==> config.mk <==
export PLATFORM = asap7
export DESIGN_NAME = uart_frame_arbiter
export DESIGN_NICKNAME = d
export VERILOG_FILES = /design/src/rtl/uart_frame_arbiter.sv
export SDC_FILE = /design/constraint.sdc
export NUM_CORES = 1
export LEC_CHECK = 0
export ABC_AREA = 1
export BUFFER_PORTS_ARGS = -buffer_cell BUFx2_ASAP7_75t_R
export CAP_MARGIN = 40
export CORE_ASPECT_RATIO = 2
export CORE_MARGIN = 2
export CORE_UTILIZATION = 37
export CORNER = TC
export CTS_BUF_LIST = BUFx4_ASAP7_75t_R BUFx8_ASAP7_75t_R
export DETAILED_ROUTE_END_ITERATION = 6
export PLACE_DENSITY_LB_ADDON = 0.25
export REMOVE_ABC_BUFFERS = 1
export SLEW_MARGIN = 30
export SYNTH_ARGS = -nofsm -noshare
export SYNTH_HDL_FRONTEND = slang
export SYNTH_SLANG_ARGS = --single-unit
==> constraint.sdc <==
# times in ps, capacitances in fF
create_clock -name clk -period 1290 [get_ports clk]
set_clock_uncertainty 10 [all_clocks]
set_input_delay 258 -clock clk [delete_from_list [all_inputs] [get_ports clk]]
set_output_delay 258 -clock clk [all_outputs]
set_load 10 [all_outputs]
==> src/rtl/uart_frame_arbiter.sv <==
// Round-robin arbiter sharing one byte-serial transmitter between the Campbell
// (2x24-bit) and pulse-count (2x16-bit) producers; frames are A0/A1, payload MSB first, FF.
module uart_frame_arbiter #(
    parameter logic [15:0] GAP_CYCLES = 16'd200,
    parameter logic [15:0] BUSY_TO    = 16'd1000
) (
    input  logic        clk,
    input  logic        rst,
    input  logic        req0,
    input  logic [47:0] data0,
    output logic        ack0,
    input  logic        req1,
    input  logic [31:0] data1,
    output logic        ack1,
    output logic        TxD_start,
    output logic [7:0]  TxD_data,
    input  logic        TxD_busy,
    output logic        frame_active,
    output logic        grant,
    output logic        err_timeout
);

    localparam int unsigned SHIFT_W = 48;
    localparam int unsigned CNT_W   = 16;
    localparam int unsigned IDX_W   = 3;

    typedef enum logic [2:0] {IDLE, LATCH, SEND, WAIT_HI, WAIT_LO, GAP} state_t;

    state_t               state, state_d;
    logic                 busy_s1, busy_s2;
    logic [SHIFT_W-1:0]   shift_q, shift_d;
    logic [IDX_W-1:0]     idx_q, idx_d, last_q, last_d;
    logic [CNT_W-1:0]     to_cnt, to_cnt_d, gap_cnt, gap_cnt_d;
    logic                 ack0_d, ack1_d, start_d, fa_d, grant_d, err_d;
    logic [7:0]           data_d;

    // State, datapath and registered outputs
    always_ff @(posedge clk or posedge rst) begin
        if (rst) begin
            state        <= IDLE;
            busy_s1      <= 1'b0;
            busy_s2      <= 1'b0;
            shift_q      <= '0;
            idx_q        <= '0;
            last_q       <= '0;
            to_cnt       <= '0;
            gap_cnt      <= '0;
            ack0         <= 1'b0;
            ack1         <= 1'b0;
            TxD_start    <= 1'b0;
            TxD_data     <= 8'h00;
            frame_active <= 1'b0;
            grant        <= 1'b1;
            err_timeout  <= 1'b0;
        end else begin
            state        <= state_d;
            busy_s1      <= TxD_busy;
            busy_s2      <= busy_s1;
            shift_q      <= shift_d;
            idx_q        <= idx_d;
            last_q       <= last_d;
            to_cnt       <= to_cnt_d;
            gap_cnt      <= gap_cnt_d;
            ack0         <= ack0_d;
            ack1         <= ack1_d;
            TxD_start    <= start_d;
            TxD_data     <= data_d;
            frame_active <= fa_d;
            grant        <= grant_d;
            err_timeout  <= err_d;
        end
    end

    // Next-state and next-output logic; outputs land one cycle later
    always_comb begin
        state_d   = state;
        shift_d   = shift_q;
        idx_d     = idx_q;
        last_d    = last_q;
        to_cnt_d  = to_cnt;
        gap_cnt_d = gap_cnt;
        ack0_d    = 1'b0;
        ack1_d    = 1'b0;
        start_d   = 1'b0;
        data_d    = TxD_data;
        fa_d      = frame_active;
        grant_d   = grant;
        err_d     = err_timeout;

        case (state)
            IDLE: begin
                if (req0 || req1) begin
                    // On a tie the channel not served last wins
                    grant_d = (req0 && req1) ? ~grant : req1;
                    ack0_d  = ~grant_d;
                    ack1_d  = grant_d;
                    fa_d    = 1'b1;
                    state_d = LATCH;
                end
            end
            LATCH: begin
                shift_d  = grant ? {data1, 16'h0000} : data0;
                last_d   = grant ? IDX_W'(5) : IDX_W'(7);
                idx_d    = '0;
                to_cnt_d = '0;
                start_d  = 1'b1;
                data_d   = {4'hA, 3'b000, grant};
                state_d  = SEND;
            end
            SEND: begin
                to_cnt_d = '0;
                state_d  = WAIT_HI;
            end
            WAIT_HI: begin
                if (busy_s2) begin
                    state_d = WAIT_LO;
                end else if (({1'b0, to_cnt} + 17'd1) >= {1'b0, BUSY_TO}) begin
                    // Transmitter never acknowledged: flag it and move on
                    err_d     = 1'b1;
                    gap_cnt_d = '0;
                    state_d   = GAP;
                end else begin
                    to_cnt_d = to_cnt + CNT_W'(1);
                end
            end
            WAIT_LO: begin
                if (!busy_s2) begin
                    gap_cnt_d = '0;
                    state_d   = GAP;
                end
            end
            GAP: begin
                if (({1'b0, gap_cnt} + 17'd1) >= {1'b0, GAP_CYCLES}) begin
                    idx_d = idx_q + IDX_W'(1);
                    if (idx_q == last_q) begin
                        fa_d    = 1'b0;
                        state_d = IDLE;
                    end else begin
                        start_d  = 1'b1;
                        to_cnt_d = '0;
                        state_d  = SEND;
                        if ((idx_q + IDX_W'(1)) == last_q) begin
                            data_d = 8'hFF;
                        end else begin
                            data_d  = shift_q[SHIFT_W-1 -: 8];
                            shift_d = {shift_q[SHIFT_W-9:0], 8'h00};
                        end
                    end
                end else begin
                    gap_cnt_d = gap_cnt + CNT_W'(1);
                end
            end
            default: state_d = IDLE;
        endcase
    end

endmodule

==> results of run 1 <==
synth_stat cells:
library cell  count  area (um^2)
AND2x2           22         1.92
AND3x1            7        0.612
AND4x1            3        0.306
AO21x1           53         4.64
AO22x1            1        0.131
AOI21x1          13         1.52
AOI221x1         32         6.53
AOI22x1           8         1.17
BUFx2            28         2.04
BUFx3             7        0.612
BUFx6f            1        0.146
DFFASRHQNx1     104         39.4
INVx1            84         3.67
INVx2             1       0.0583
NAND2x1          70         6.12
NAND2x2           3        0.437
NAND3x1          12         1.92
NOR2x1           88         7.70
NOR2x2            5        0.729
NOR3x1            3        0.481
OA211x2           3        0.350
OA21x2            8        0.816
OAI21x1          88         10.3
OAI22x1           1        0.146
OR2x2             1       0.0875
OR3x1            11        0.962
TIEHIx1           1       0.0437
XNOR2x2           1        0.160
XOR2x2           13         2.08
final cells by class:
cell class                      count  share of cell area [%]
Tie cell                          104                    3.98
Clock inverter                      5                   0.587
Multi-Input combinational cell    446                    42.9
Inverter                           85                    3.29
Tap cell                          166                    4.23
Timing Repair Buffer              112                    8.82
Clock buffer                       11                    1.68
Sequential cell                   104                    34.5
through the flow:
| stage | worst slack (ps) | instance area (um^2) | instances | util, % | hold slack, ps |
|---|---|---|---|---|---|
| after floorplan | 548 | 96.8 | 739 | - | 36.6 |
| after global placement | 652 | 109 | 1008 | 43.4 | 37.3 |
| after detailed placement | 696 | 111 | 1013 | 43.9 | 37.1 |
| after CTS | 699 | 113 | 1029 | 45.0 | 36.6 |
| after global routing | 715 | 114 | 1033 | 45.4 | 39.1 |
| final | 731 | 114 | 1033 | 45.4 | 36.9 |
registers in the layout, summed over array words and instances (netlist names):
name / flops
to_cnt: 16
idx_q: 3
ack0: 1
busy_s1: 1
state: 3
frame_active: 1
err_timeout: 1
last_q: 2
grant: 1
TxD_data: 8
TxD_start: 1
shift_q: 48
gap_cnt: 16
ack1: 1
busy_s2: 1
power by group through the flow:
stage	Sequential, mW	Clock, mW	Combinational [mW]
floorplan	0.139	0	0.208
global placement	0.141	0	0.243
detailed placement	0.141	0	0.253
CTS	0.139	0.0669	0.254
global route	0.141	0.0699	0.278
finish	0.139	0.0655	0.264
cells in the final DEF, fill, tap and decap left out, types with 5 or more instances in the layout:
| cell type | n |
|---|---|
| AND2x2 | 22 |
| AND3x1 | 7 |
| AO21x1 | 53 |
| AOI21x1 | 13 |
| AOI221x1 | 32 |
| AOI22x1 | 8 |
| BUFx16f | 5 |
| BUFx2 | 98 |
| BUFx3 | 5 |
| BUFx8 | 11 |
| DFFASRHQNx1 | 104 |
| INVx1 | 83 |
| NAND2x1 | 70 |
| NAND3x1 | 12 |
| NOR2x1 | 88 |
| NOR2x2 | 5 |
| OA21x2 | 8 |
| OAI21x1 | 88 |
| OR3x1 | 11 |
| TIEHIx1 | 104 |
| XOR2x2 | 13 |
logic make-up after synthesis:
kind of cell    Yosys count  synth area share [%]
xor+xnor                 14                  2.36
flops                   104                  41.5
other cells               1                0.0460
buf+inv                 121                  6.87
simple gates            225                  22.4
compound gates          207                  26.9
layer usage:
metal	up-vias	track usage (%)
M4	63	2.19
M2	3522	11.9
M5	2	2.48
M7	-	0
M6	0	0
M3	199	12.9
M1	2496	-
worst paths after layout:
check                            from          to  slack (ps)  depth (start not counted)
min in group asynchronous         rst  shift_q[8]         195                          2
max reg2reg                gap_cnt[0]  shift_q[7]         731                         16
min reg2reg                   busy_s1     busy_s2          37                          1
max in group asynchronous         rst   to_cnt[2]         926                          4
max                        gap_cnt[0]  shift_q[7]         731                         16
min                           busy_s1     busy_s2          37                          1
worst reg2reg max path, delay by kind of cell (launching register included):
| kind | cells | stage delay (ps) |
|---|---|---|
| flops | 1 | 74 |
| buf+inv | 5 | 150 |
| compound gates | 3 | 61 |
| simple gates | 7 | 213 |
| xor+xnor | 1 | 33 |
==> impl_metrics.yaml, run 1 <==
critical_path:
  crit_required_ps: 1319
  critPathMostFrequentCell: "OAI21x1"
  worstPathArrival_ps: 587
  worst_path_max_delay_cell: "DFFASRHQNx1"
  cp.buffers_inverters: 5
  critPathTopFamily: "simple AND/OR/NAND/NOR gates"
  critical_path_class: "reg2reg"
  slowest_delay_ps: 74
  path_max_fanout: 25
  end_kind: "flop"
  path_cells: "NOR2x2 -> NAND2x2 -> INVx1 -> NAND2x1 -> XOR2x2 -> OAI21x1 -> NOR2x1 -> OAI21x1 -> NOR2x2 -> BUFx12f -> BUFx12f -> NAND2x2 -> BUFx3 -> BUFx16f -> NAND2x1 -> OAI21x1"
  startpoint_type: "flop"
place:
  dp_hpwl_um: 1520
  gp_congestion: 0.554
  port_buffers: 98
synth:
  yosys_warnings: 1
  synth-seq-cells: 104
  synth_seq_area_share_pct: 41.5
  synthCells: 672
  syn_area_per_cell_um2: 0.142
  synth_area_um2: 95.1
  synth_cell_type_count: 29
hold_path:
  hold_path_class: "reg2reg"
power:
  powerDensity_nw_per_um2: 4090
  swShare_pct: 48.0
  max-vdd-ir-drop_mv: 1.99
  p_clk_share_pct: 14.0
  seqPwrFrac_pct: 29.6
  p_int_mw: 0.243
  netSwitchingPower_mw: 0.225
  power.share.combinational_pct: 56.4
  power_mw: 0.468
  leakagePower_nw: 74.8
layout:
  nFillCells: 1319
  syn_to_final_growth_pct: 20.3
  diodes: 0
  nNetsFinal: 947
  multiInputGateArea_um2: 49.1
  layout-drive-gt1-share_pct: 21.5
  area.sequential_um2: 39.4
route:
  drt-initial-drc-count: 114
  drc_errors: 0
  m2_length_um: 694
  wire_per_inst_um: 1.92
  dr.pass1.iters: 4
  via_per_inst: 6.08
  m3WireLength_um: 1040
  drt_wl_total_um: 1990
  m4WireLength_um: 136
  vias: 6282
  drtAntennaViolNets: 0
cts:
  cts_buffers: 9
  cts_buffer_depth: 2
  cts.sinks: 104
  clkTransAtPathRegs_ps: 19
  post_cts_resized: 0
  holdBufCountCts: 0
  htree_levels: 3
  clockRootBuffer: "BUFx8"
  cts_setup_buffers: 0
  cts_tree: "built"
  clock_latency_ps: 58
sta:
  min_period_over_period_pct: 43.3
  rsz0062_at_grt: "no"
  timing.setup.tns_ps: 0
  fmax_mhz: 1790
  worst_pin_slew_ps: 206
  hold_violations: 0
  timing.slew.headroom_pct: 35.7
  min_period_ps: 559
  finalSetupViolations: 0
  slew_violations: 0
floorplan:
  die_h_um: 26.7
  row_count: 83
  num_io_pins: 99
  start_util_pct: 37.8
  core_area_um2: 252
  die_w_um: 15.3
  dieArea_um2: 409
global_routing:
  grt_pass1_vias: 6102
  grt.overflow.total: 0
  grtUsageTotal_pct: 6.07
  grt_start_max_net_pins: 54
  grt_pass1_wl_um: 3150
status:
  status: "completed"
run:
  drv_cap: 0
No activity file was read; power rests on OpenSTA's default activity.
==> inputs of run 2 (changes only) <==
==> constraint.sdc (replaced) <==
# times in ps, capacitances in fF
create_clock -name clk -period 560 [get_ports clk]
set_clock_uncertainty 10 [all_clocks]
set_input_delay 112 -clock clk [delete_from_list [all_inputs] [get_ports clk]]
set_output_delay 112 -clock clk [all_outputs]
set_load 10 [all_outputs]
==> run 2 against run 1 <==
Compared with the run above:
- final area fell by 1.3%
- sequential cell count unchanged
- worst setup slack lost 620 ps
- critical path depth fell by 4
- first-iteration DRC count decreased by 13%
- register-to-register slack worse by 620 ps
- sequential share of layout area up 0.46 points
- fmax rose by 24%
- die area unchanged
==> impl_metrics.yaml, run 2 (synthesis gave the netlist of run 1 again) <==
sta:
  min_period_ps: 449
  timing.slew.headroom_pct: 48.0
  min_period_over_period_pct: 80.2
  slew_violations: 0
  fmax_mhz: 2230
  setup_slack_ps: 111
  hold_violations: 0
  rsz0062_at_grt: "no"
  finalSetupViolations: 0
  worst_pin_slew_ps: 166
route:
  dr.pass1.iters: 3
  drtAntennaViolNets: 0
  drc_errors: 0
  wire_per_inst_um: 1.94
  drt_wl_total_um: 2000
  via_per_inst: 6.15
  drt-initial-drc-count: 99
  vias: 6334
power:
  netSwitchingPower_mw: 0.514
  power.share.combinational_pct: 55.2
  leakagePower_nw: 71.7
  p_int_mw: 0.522
  swShare_pct: 49.6
  powerDensity_nw_per_um2: 9190
  seqPwrFrac_pct: 30.7
  max-vdd-ir-drop_mv: 5.39
  p_clk_share_pct: 14.0
run:
  drv_cap: 0
cts:
  cts_buffer_depth: 2
  cts_buffers: 9
  clkTransAtPathRegs_ps: 22
  htree_levels: 3
  post_cts_resized: 0
  holdBufCountCts: 0
  clockRootBuffer: "BUFx8"
  cts_setup_buffers: 0
  clock_latency_ps: 59
  cts.sinks: 104
  cts_tree: "built"
global_routing:
  grt_pass1_wl_um: 3120
  grtUsageTotal_pct: 6.04
  grt_start_max_net_pins: 63
  grt_pass1_vias: 6077
  grt.overflow.total: 0
layout:
  top_register: "shift_q"
  diodes: 0
  layout_common_cells: "104 x DFFASRHQNx1, 104 x TIEHIx1, 98 x BUFx2"
  fin_cells: 1030
  nFillCells: 1314
  nNetsFinal: 944
  largestRegisters: "shift_q x48, gap_cnt x16, to_cnt x16"
  layout-drive-gt1-share_pct: 21.2
  syn_to_final_growth_pct: 18.7
  largest_reg_flops: 48
  utilization_pct: 44.8
critical_path:
  r2r-end: "shift_q[14]"
  critical_path_class: "reg2reg"
  reg2regPathDepth: 12
  r2r_slack_ps: 111
  r2r_start: "gap_cnt[1]"
  path_max_fanout: 52
  crit_required_ps: 585
  endpoint: "shift_q[14]"
  end_kind: "flop"
  worstPathArrival_ps: 474
  startpoint: "gap_cnt[1]"
  startpoint_type: "flop"
floorplan:
  die_h_um: 26.7
  row_count: 83
  die_w_um: 15.3
  start_util_pct: 37.8
  core_area_um2: 252
  num_io_pins: 99
  dieArea_um2: 409
hold_path:
  min_path_cells: 1
  hold_path_class: "reg2reg"
place:
  place_inst: 1014
  dp_hpwl_um: 1510
  dp_slack_ps: 115
  gp_congestion: 0.556
  port_buffers: 98
status:
  status: "completed"
-- run 2: worst min path at each step --
stage / slack [ps] / endpoint / from
after CTS: 37 / busy_s2 / busy_s1
after global routing: 38 / busy_s2 / busy_s1
after detailed placement: 37 / busy_s2 / busy_s1
after global placement: 37 / busy_s2 / busy_s1
after floorplan: 37 / busy_s2 / busy_s1
final: 36 / busy_s2 / busy_s1
-- run 2: area by class of cell --
class / instances / area [um^2] / area share, %
Sequential cell: 104 / 39.4 / 34.9
Clock inverter: 7 / 1.08 / 0.956
Inverter: 85 / 3.76 / 3.33
Tap cell: 166 / 4.84 / 4.29
Timing Repair Buffer: 109 / 8.51 / 7.55
Multi-Input combinational cell: 446 / 49.1 / 43.5
Clock buffer: 9 / 1.57 / 1.40
Tie cell: 104 / 4.55 / 4.03
-- run 2: power groups by stage --
| stage | Sequential (mW) | Clock [mW] | Combinational, mW |
|---|---|---|---|
| floorplan | 0.319 | 0 | 0.478 |
| global placement | 0.324 | 0 | 0.571 |
| detailed placement | 0.325 | 0 | 0.577 |
| CTS | 0.319 | 0.149 | 0.579 |
| global route | 0.323 | 0.156 | 0.606 |
| finish | 0.319 | 0.145 | 0.572 |
-- run 2: worst max-delay path: stages, from the launching register on --
cell and delay, ps:
DFFASRHQNx1 75, NOR2x2 25, NAND2x2 24, INVx1 13, NAND2x1 16, XOR2x2 33, OAI21x1 14, NOR2x1 24
OAI21x1 38, NOR2x2 22, BUFx3 62, AO21x1 45, OAI21x1 9
-- run 2: metrics by stage --
stage | instance area, um^2 | hold slack [ps] | power (mW) | setup TNS (ps)
floorplan | 96.8 | 36.6 | 0.797 | -9082
CTS | 113 | 36.7 | 1.05 | 0
finish | 113 | 36.4 | 1.04 | 0
global placement | 110 | 36.9 | 0.895 | 0
global route | 113 | 37.7 | 1.08 | 0
detailed placement | 110 | 37.5 | 0.902 | 0
-- run 2: routing by layer --
metal	vias up	part of all wire (%)	track usage (%)	wire, um
M3	254	52	12.9	1050
M7	-	0	0	0
M4	68	7.9	2.16	158
M5	0	5.9	2.82	118
M6	0	0	0	0
M2	3522	34	11.5	673
M1	2490	-	-	-
==> inputs of run 3 (changes only) <==
--- a/config.mk
+++ b/config.mk
@@ -5,7 +5,7 @@
 export SDC_FILE = /design/constraint.sdc
 export NUM_CORES = 1
 export LEC_CHECK = 0
-export ABC_AREA = 1
+export ABC_AREA = 0
 export BUFFER_PORTS_ARGS = -buffer_cell BUFx2_ASAP7_75t_R
 export CAP_MARGIN = 40
 export CORE_ASPECT_RATIO = 2
==> constraint.sdc (replaced) <==
# times in ps, capacitances in fF
create_clock -name clk -period 380 [get_ports clk]
set_clock_uncertainty 10 [all_clocks]
set_input_delay 76 -clock clk [delete_from_list [all_inputs] [get_ports clk]]
set_output_delay 76 -clock clk [all_outputs]
set_load 10 [all_outputs]
==> run 3 against run 2 <==
Compared with the run above:
- via count decreased by 5.6%
- sequential cell count stayed put
- non-clock buffer count rose by 20
- die area shrank 9.8%
- final cell count fell by 5.3%
- global-route usage down 0.33 points
- wire length decreased by 13%
- worst hold slack worse by 23 ps
- combinational power rose by 37%
- synthesized area shrank 12%
- largest power group unchanged
==> impl_metrics.yaml, run 3 <==
cts:
  cts_buffer_depth: 2
  cts.sinks: 104
  htree_levels: 3
  clkTransAtPathRegs_ps: 29
  clock_latency_ps: 67
  post_cts_resized: 0
  cts_tree: "built"
  cts_buffers: 9
  clockRootBuffer: "BUFx4"
critical_path:
  slowest_delay_ps: 70
  critical_path_class: "reg2reg"
  critPathTopFamily: "compound AO/OA/AOI/OAI gates"
  r2r_slack_ps: 7
  cp.buffers_inverters: 2
  r2r-end: "shift_q[27]"
  r2r_start: "gap_cnt[1]"
  path_cells: "OR3x1 -> AO21x1 -> AO21x2 -> OR2x2 -> INVx8 -> OA21x2 -> BUFx6f -> OA211x2 -> AO21x1"
  worst_path_max_delay_cell: "DFFASRHQNx1"
  reg2regPathDepth: 9
  path_max_fanout: 28
  critPathMostFrequentCell: "AO21x1"
  worstPathArrival_ps: 413
  end_kind: "flop"
  startpoint_type: "flop"
  crit_required_ps: 420
synth:
  synth_seq_area_share_pct: 47.2
  synth_top_cell_area_share_pct: 47.2
  synth_comb_area_leader: "compound AO/OA/AOI/OAI gates"
  synth_area_um2: 83.5
  synth.top_cells.by_count: "104 x DFFASRHQNx1, 102 x AO21x1, 93 x INVx1"
  syn_area_per_cell_um2: 0.137
  synth_cell_type_count: 33
  synthSimpleGateAreaFrac_pct: 18.2
  synth_flop_cell: "DFFASRHQNx1"
  synthCells: 609
  synth-adder-area-share_pct: 0
  yosysMostFrequentCell: "DFFASRHQNx1"
  synth_area_leaders: "DFFASRHQNx1 47%, AO21x1 11%, INVx1 4.9%"
  synth_compound_area_share_pct: 24.9
  synth-seq-cells: 104
  yosysTopAreaCell: "DFFASRHQNx1"
  ys_async_sr_fraction_pct: 100
  yosys_warnings: 1
  synth_xor_area_share_pct: 0.192
place:
  dp_hpwl_um: 1270
  dp_slack_ps: 15.5
  gp_congestion: 0.531
  port_buffers: 98
  dpl_cell_area_um2: 98.8
power:
  power_mw: 1.43
  powerDensity_nw_per_um2: 14200
  leakagePower_nw: 69.2
  max-vdd-ir-drop_mv: 6.63
sta:
  min_period_ps: 373
  hold_slack_ps: 13.1
  finalSetupViolations: 0
  worst_pin_slew_ps: 158
  rsz0062_at_grt: "no"
  min_period_over_period_pct: 98.3
  hold_violations: 0
  setup_slack_ps: 6.57
  timing.slew.headroom_pct: 50.6
  fmax_mhz: 2680
  slew_violations: 0
layout:
  top_register: "shift_q"
  nFillCells: 1194
  design_area_um2: 101
  multiInputGateArea_um2: 36.1
  layout_common_cells: "104 x DFFASRHQNx1, 104 x TIEHIx1, 102 x AO21x1"
  syn_to_final_growth_pct: 20.6
  largestRegisters: "shift_q x48, gap_cnt x16, to_cnt x16"
  largest_reg_flops: 48
  diodes: 0
  area.sequential_um2: 39.4
  nNetsFinal: 899
  utilization_pct: 45.4
  layout-drive-gt1-share_pct: 31.6
floorplan:
  core_area_um2: 222
  num_io_pins: 99
  start_util_pct: 37.6
  dieArea_um2: 369
  row_count: 78
  die_w_um: 14.6
  die_h_um: 25.2
global_routing:
  grt_pass1_wl_um: 2790
  use_m3_pct: 10.2
  grt_start_max_net_pins: 52
  grtUsageTotal_pct: 5.71
  grt.overflow.total: 0
  top_usage_layer: "M2"
  grt_pass1_vias: 5402
  grtUsagem4_pct: 2.83
  m2_usage_pct: 13.7
route:
  dr.pass1.iters: 4
  drtAntennaViolNets: 0
  wire_per_inst_um: 1.79
  vias: 5980
  drc_errors: 0
  drt_wl_total_um: 1750
  via_per_inst: 6.13
  drt-initial-drc-count: 117
run:
  drv_cap: 0
hold_path:
  hold_start: "TxD_busy"
  hold_path_class: "in2reg"
  hold_path_end: "busy_s1"
  min_path_cells: 2
status:
  status: "completed"
==> run 3: changes by cell type after synthesis, moves of 12 or more <==
| cell | change |
|---|---|
| OAI21x1 | -71 |
| NOR2x1 | -68 |
| AO21x1 | +49 |
| AOI221x1 | -32 |
| OA211x2 | +30 |
| NAND2x1 | -25 |
| AND3x1 | +24 |
| AND2x2 | +15 |
| OA21x2 | +13 |
| XOR2x2 | -13 |
| NAND3x1 | -12 |
==> run 3: cells by family after synthesis <==
group / count (synthesis)
simple gates: 168
other cells: 1
xor+xnor: 1
buf+inv: 134
compound gates: 201
flops: 104
==> run 3: layout make-up <==
cell class | instances | area share, %
clock buffer | 11 | 1.19
clock inverter | 5 | 0.377
inverter | 96 | 4.35
multi-input combinational | 370 | 35.9
sequential | 104 | 39.2
tap | 156 | 4.52
tie | 104 | 4.52
timing repair buffer | 129 | 10.0
==> run 3: worst max path at each step <==
stage	startpoint	endpoint	slack (ps)	cells past startpoint
2_1_floorplan	rst	grant	-102	1
4_1_cts	gap_cnt[2]	shift_q[17]	11	9
5_1_grt	gap_cnt[13]	shift_q[46]	0.6	9
6_report	gap_cnt[1]	shift_q[27]	7	9
3_5_place_dp	gap_cnt[2]	shift_q[38]	16	9
3_3_place_gp	gap_cnt[2]	shift_q[19]	20	9
==> run 3: where the power goes <==
| part | total (mW) | internal, mW | switching (mW) |
|---|---|---|---|
| sequential | 0.480 | 0.413 | 0.0670 |
| clock | 0.169 | 0.0615 | 0.108 |
| combinational | 0.783 | 0.360 | 0.423 |
==> run 3: per-layer routing <==
| metal | routed length (um) | vias up |
|---|---|---|
| M1 | - | 2330 |
| M2 | 730 | 3379 |
| M3 | 784 | 240 |
| M4 | 182 | 31 |
| M5 | 48 | 0 |
| M6 | 0 | 0 |
| M7 | 0 | - |
==> run 3: what timing repair did <==
| action | CTS | global route |
|---|---|---|
| hold buffers | 1 | 0 |
| endpoints found under the setup margin | 0 | 20 |
| endpoints found under the hold margin | 1 | 0 |
| setup buffers | 0 | 2 |
==> run 3: through the flow <==
step | setup TNS (ps) | std cells
after floorplan | -4337 | 674
after CTS | 0 | 973
after global placement | 0 | 956
final | 0 | 975
after detailed placement | 0 | 956
after global routing | 0 | 975
==> run 3: worst register-to-register path: cells and delay by family, from the launching register on <==
family,cells,stage delay (ps)
and+or+nand+nor,2,78
AOI/OAI and AO/OA,5,153
DFF,1,70
buffers and inverters,2,46
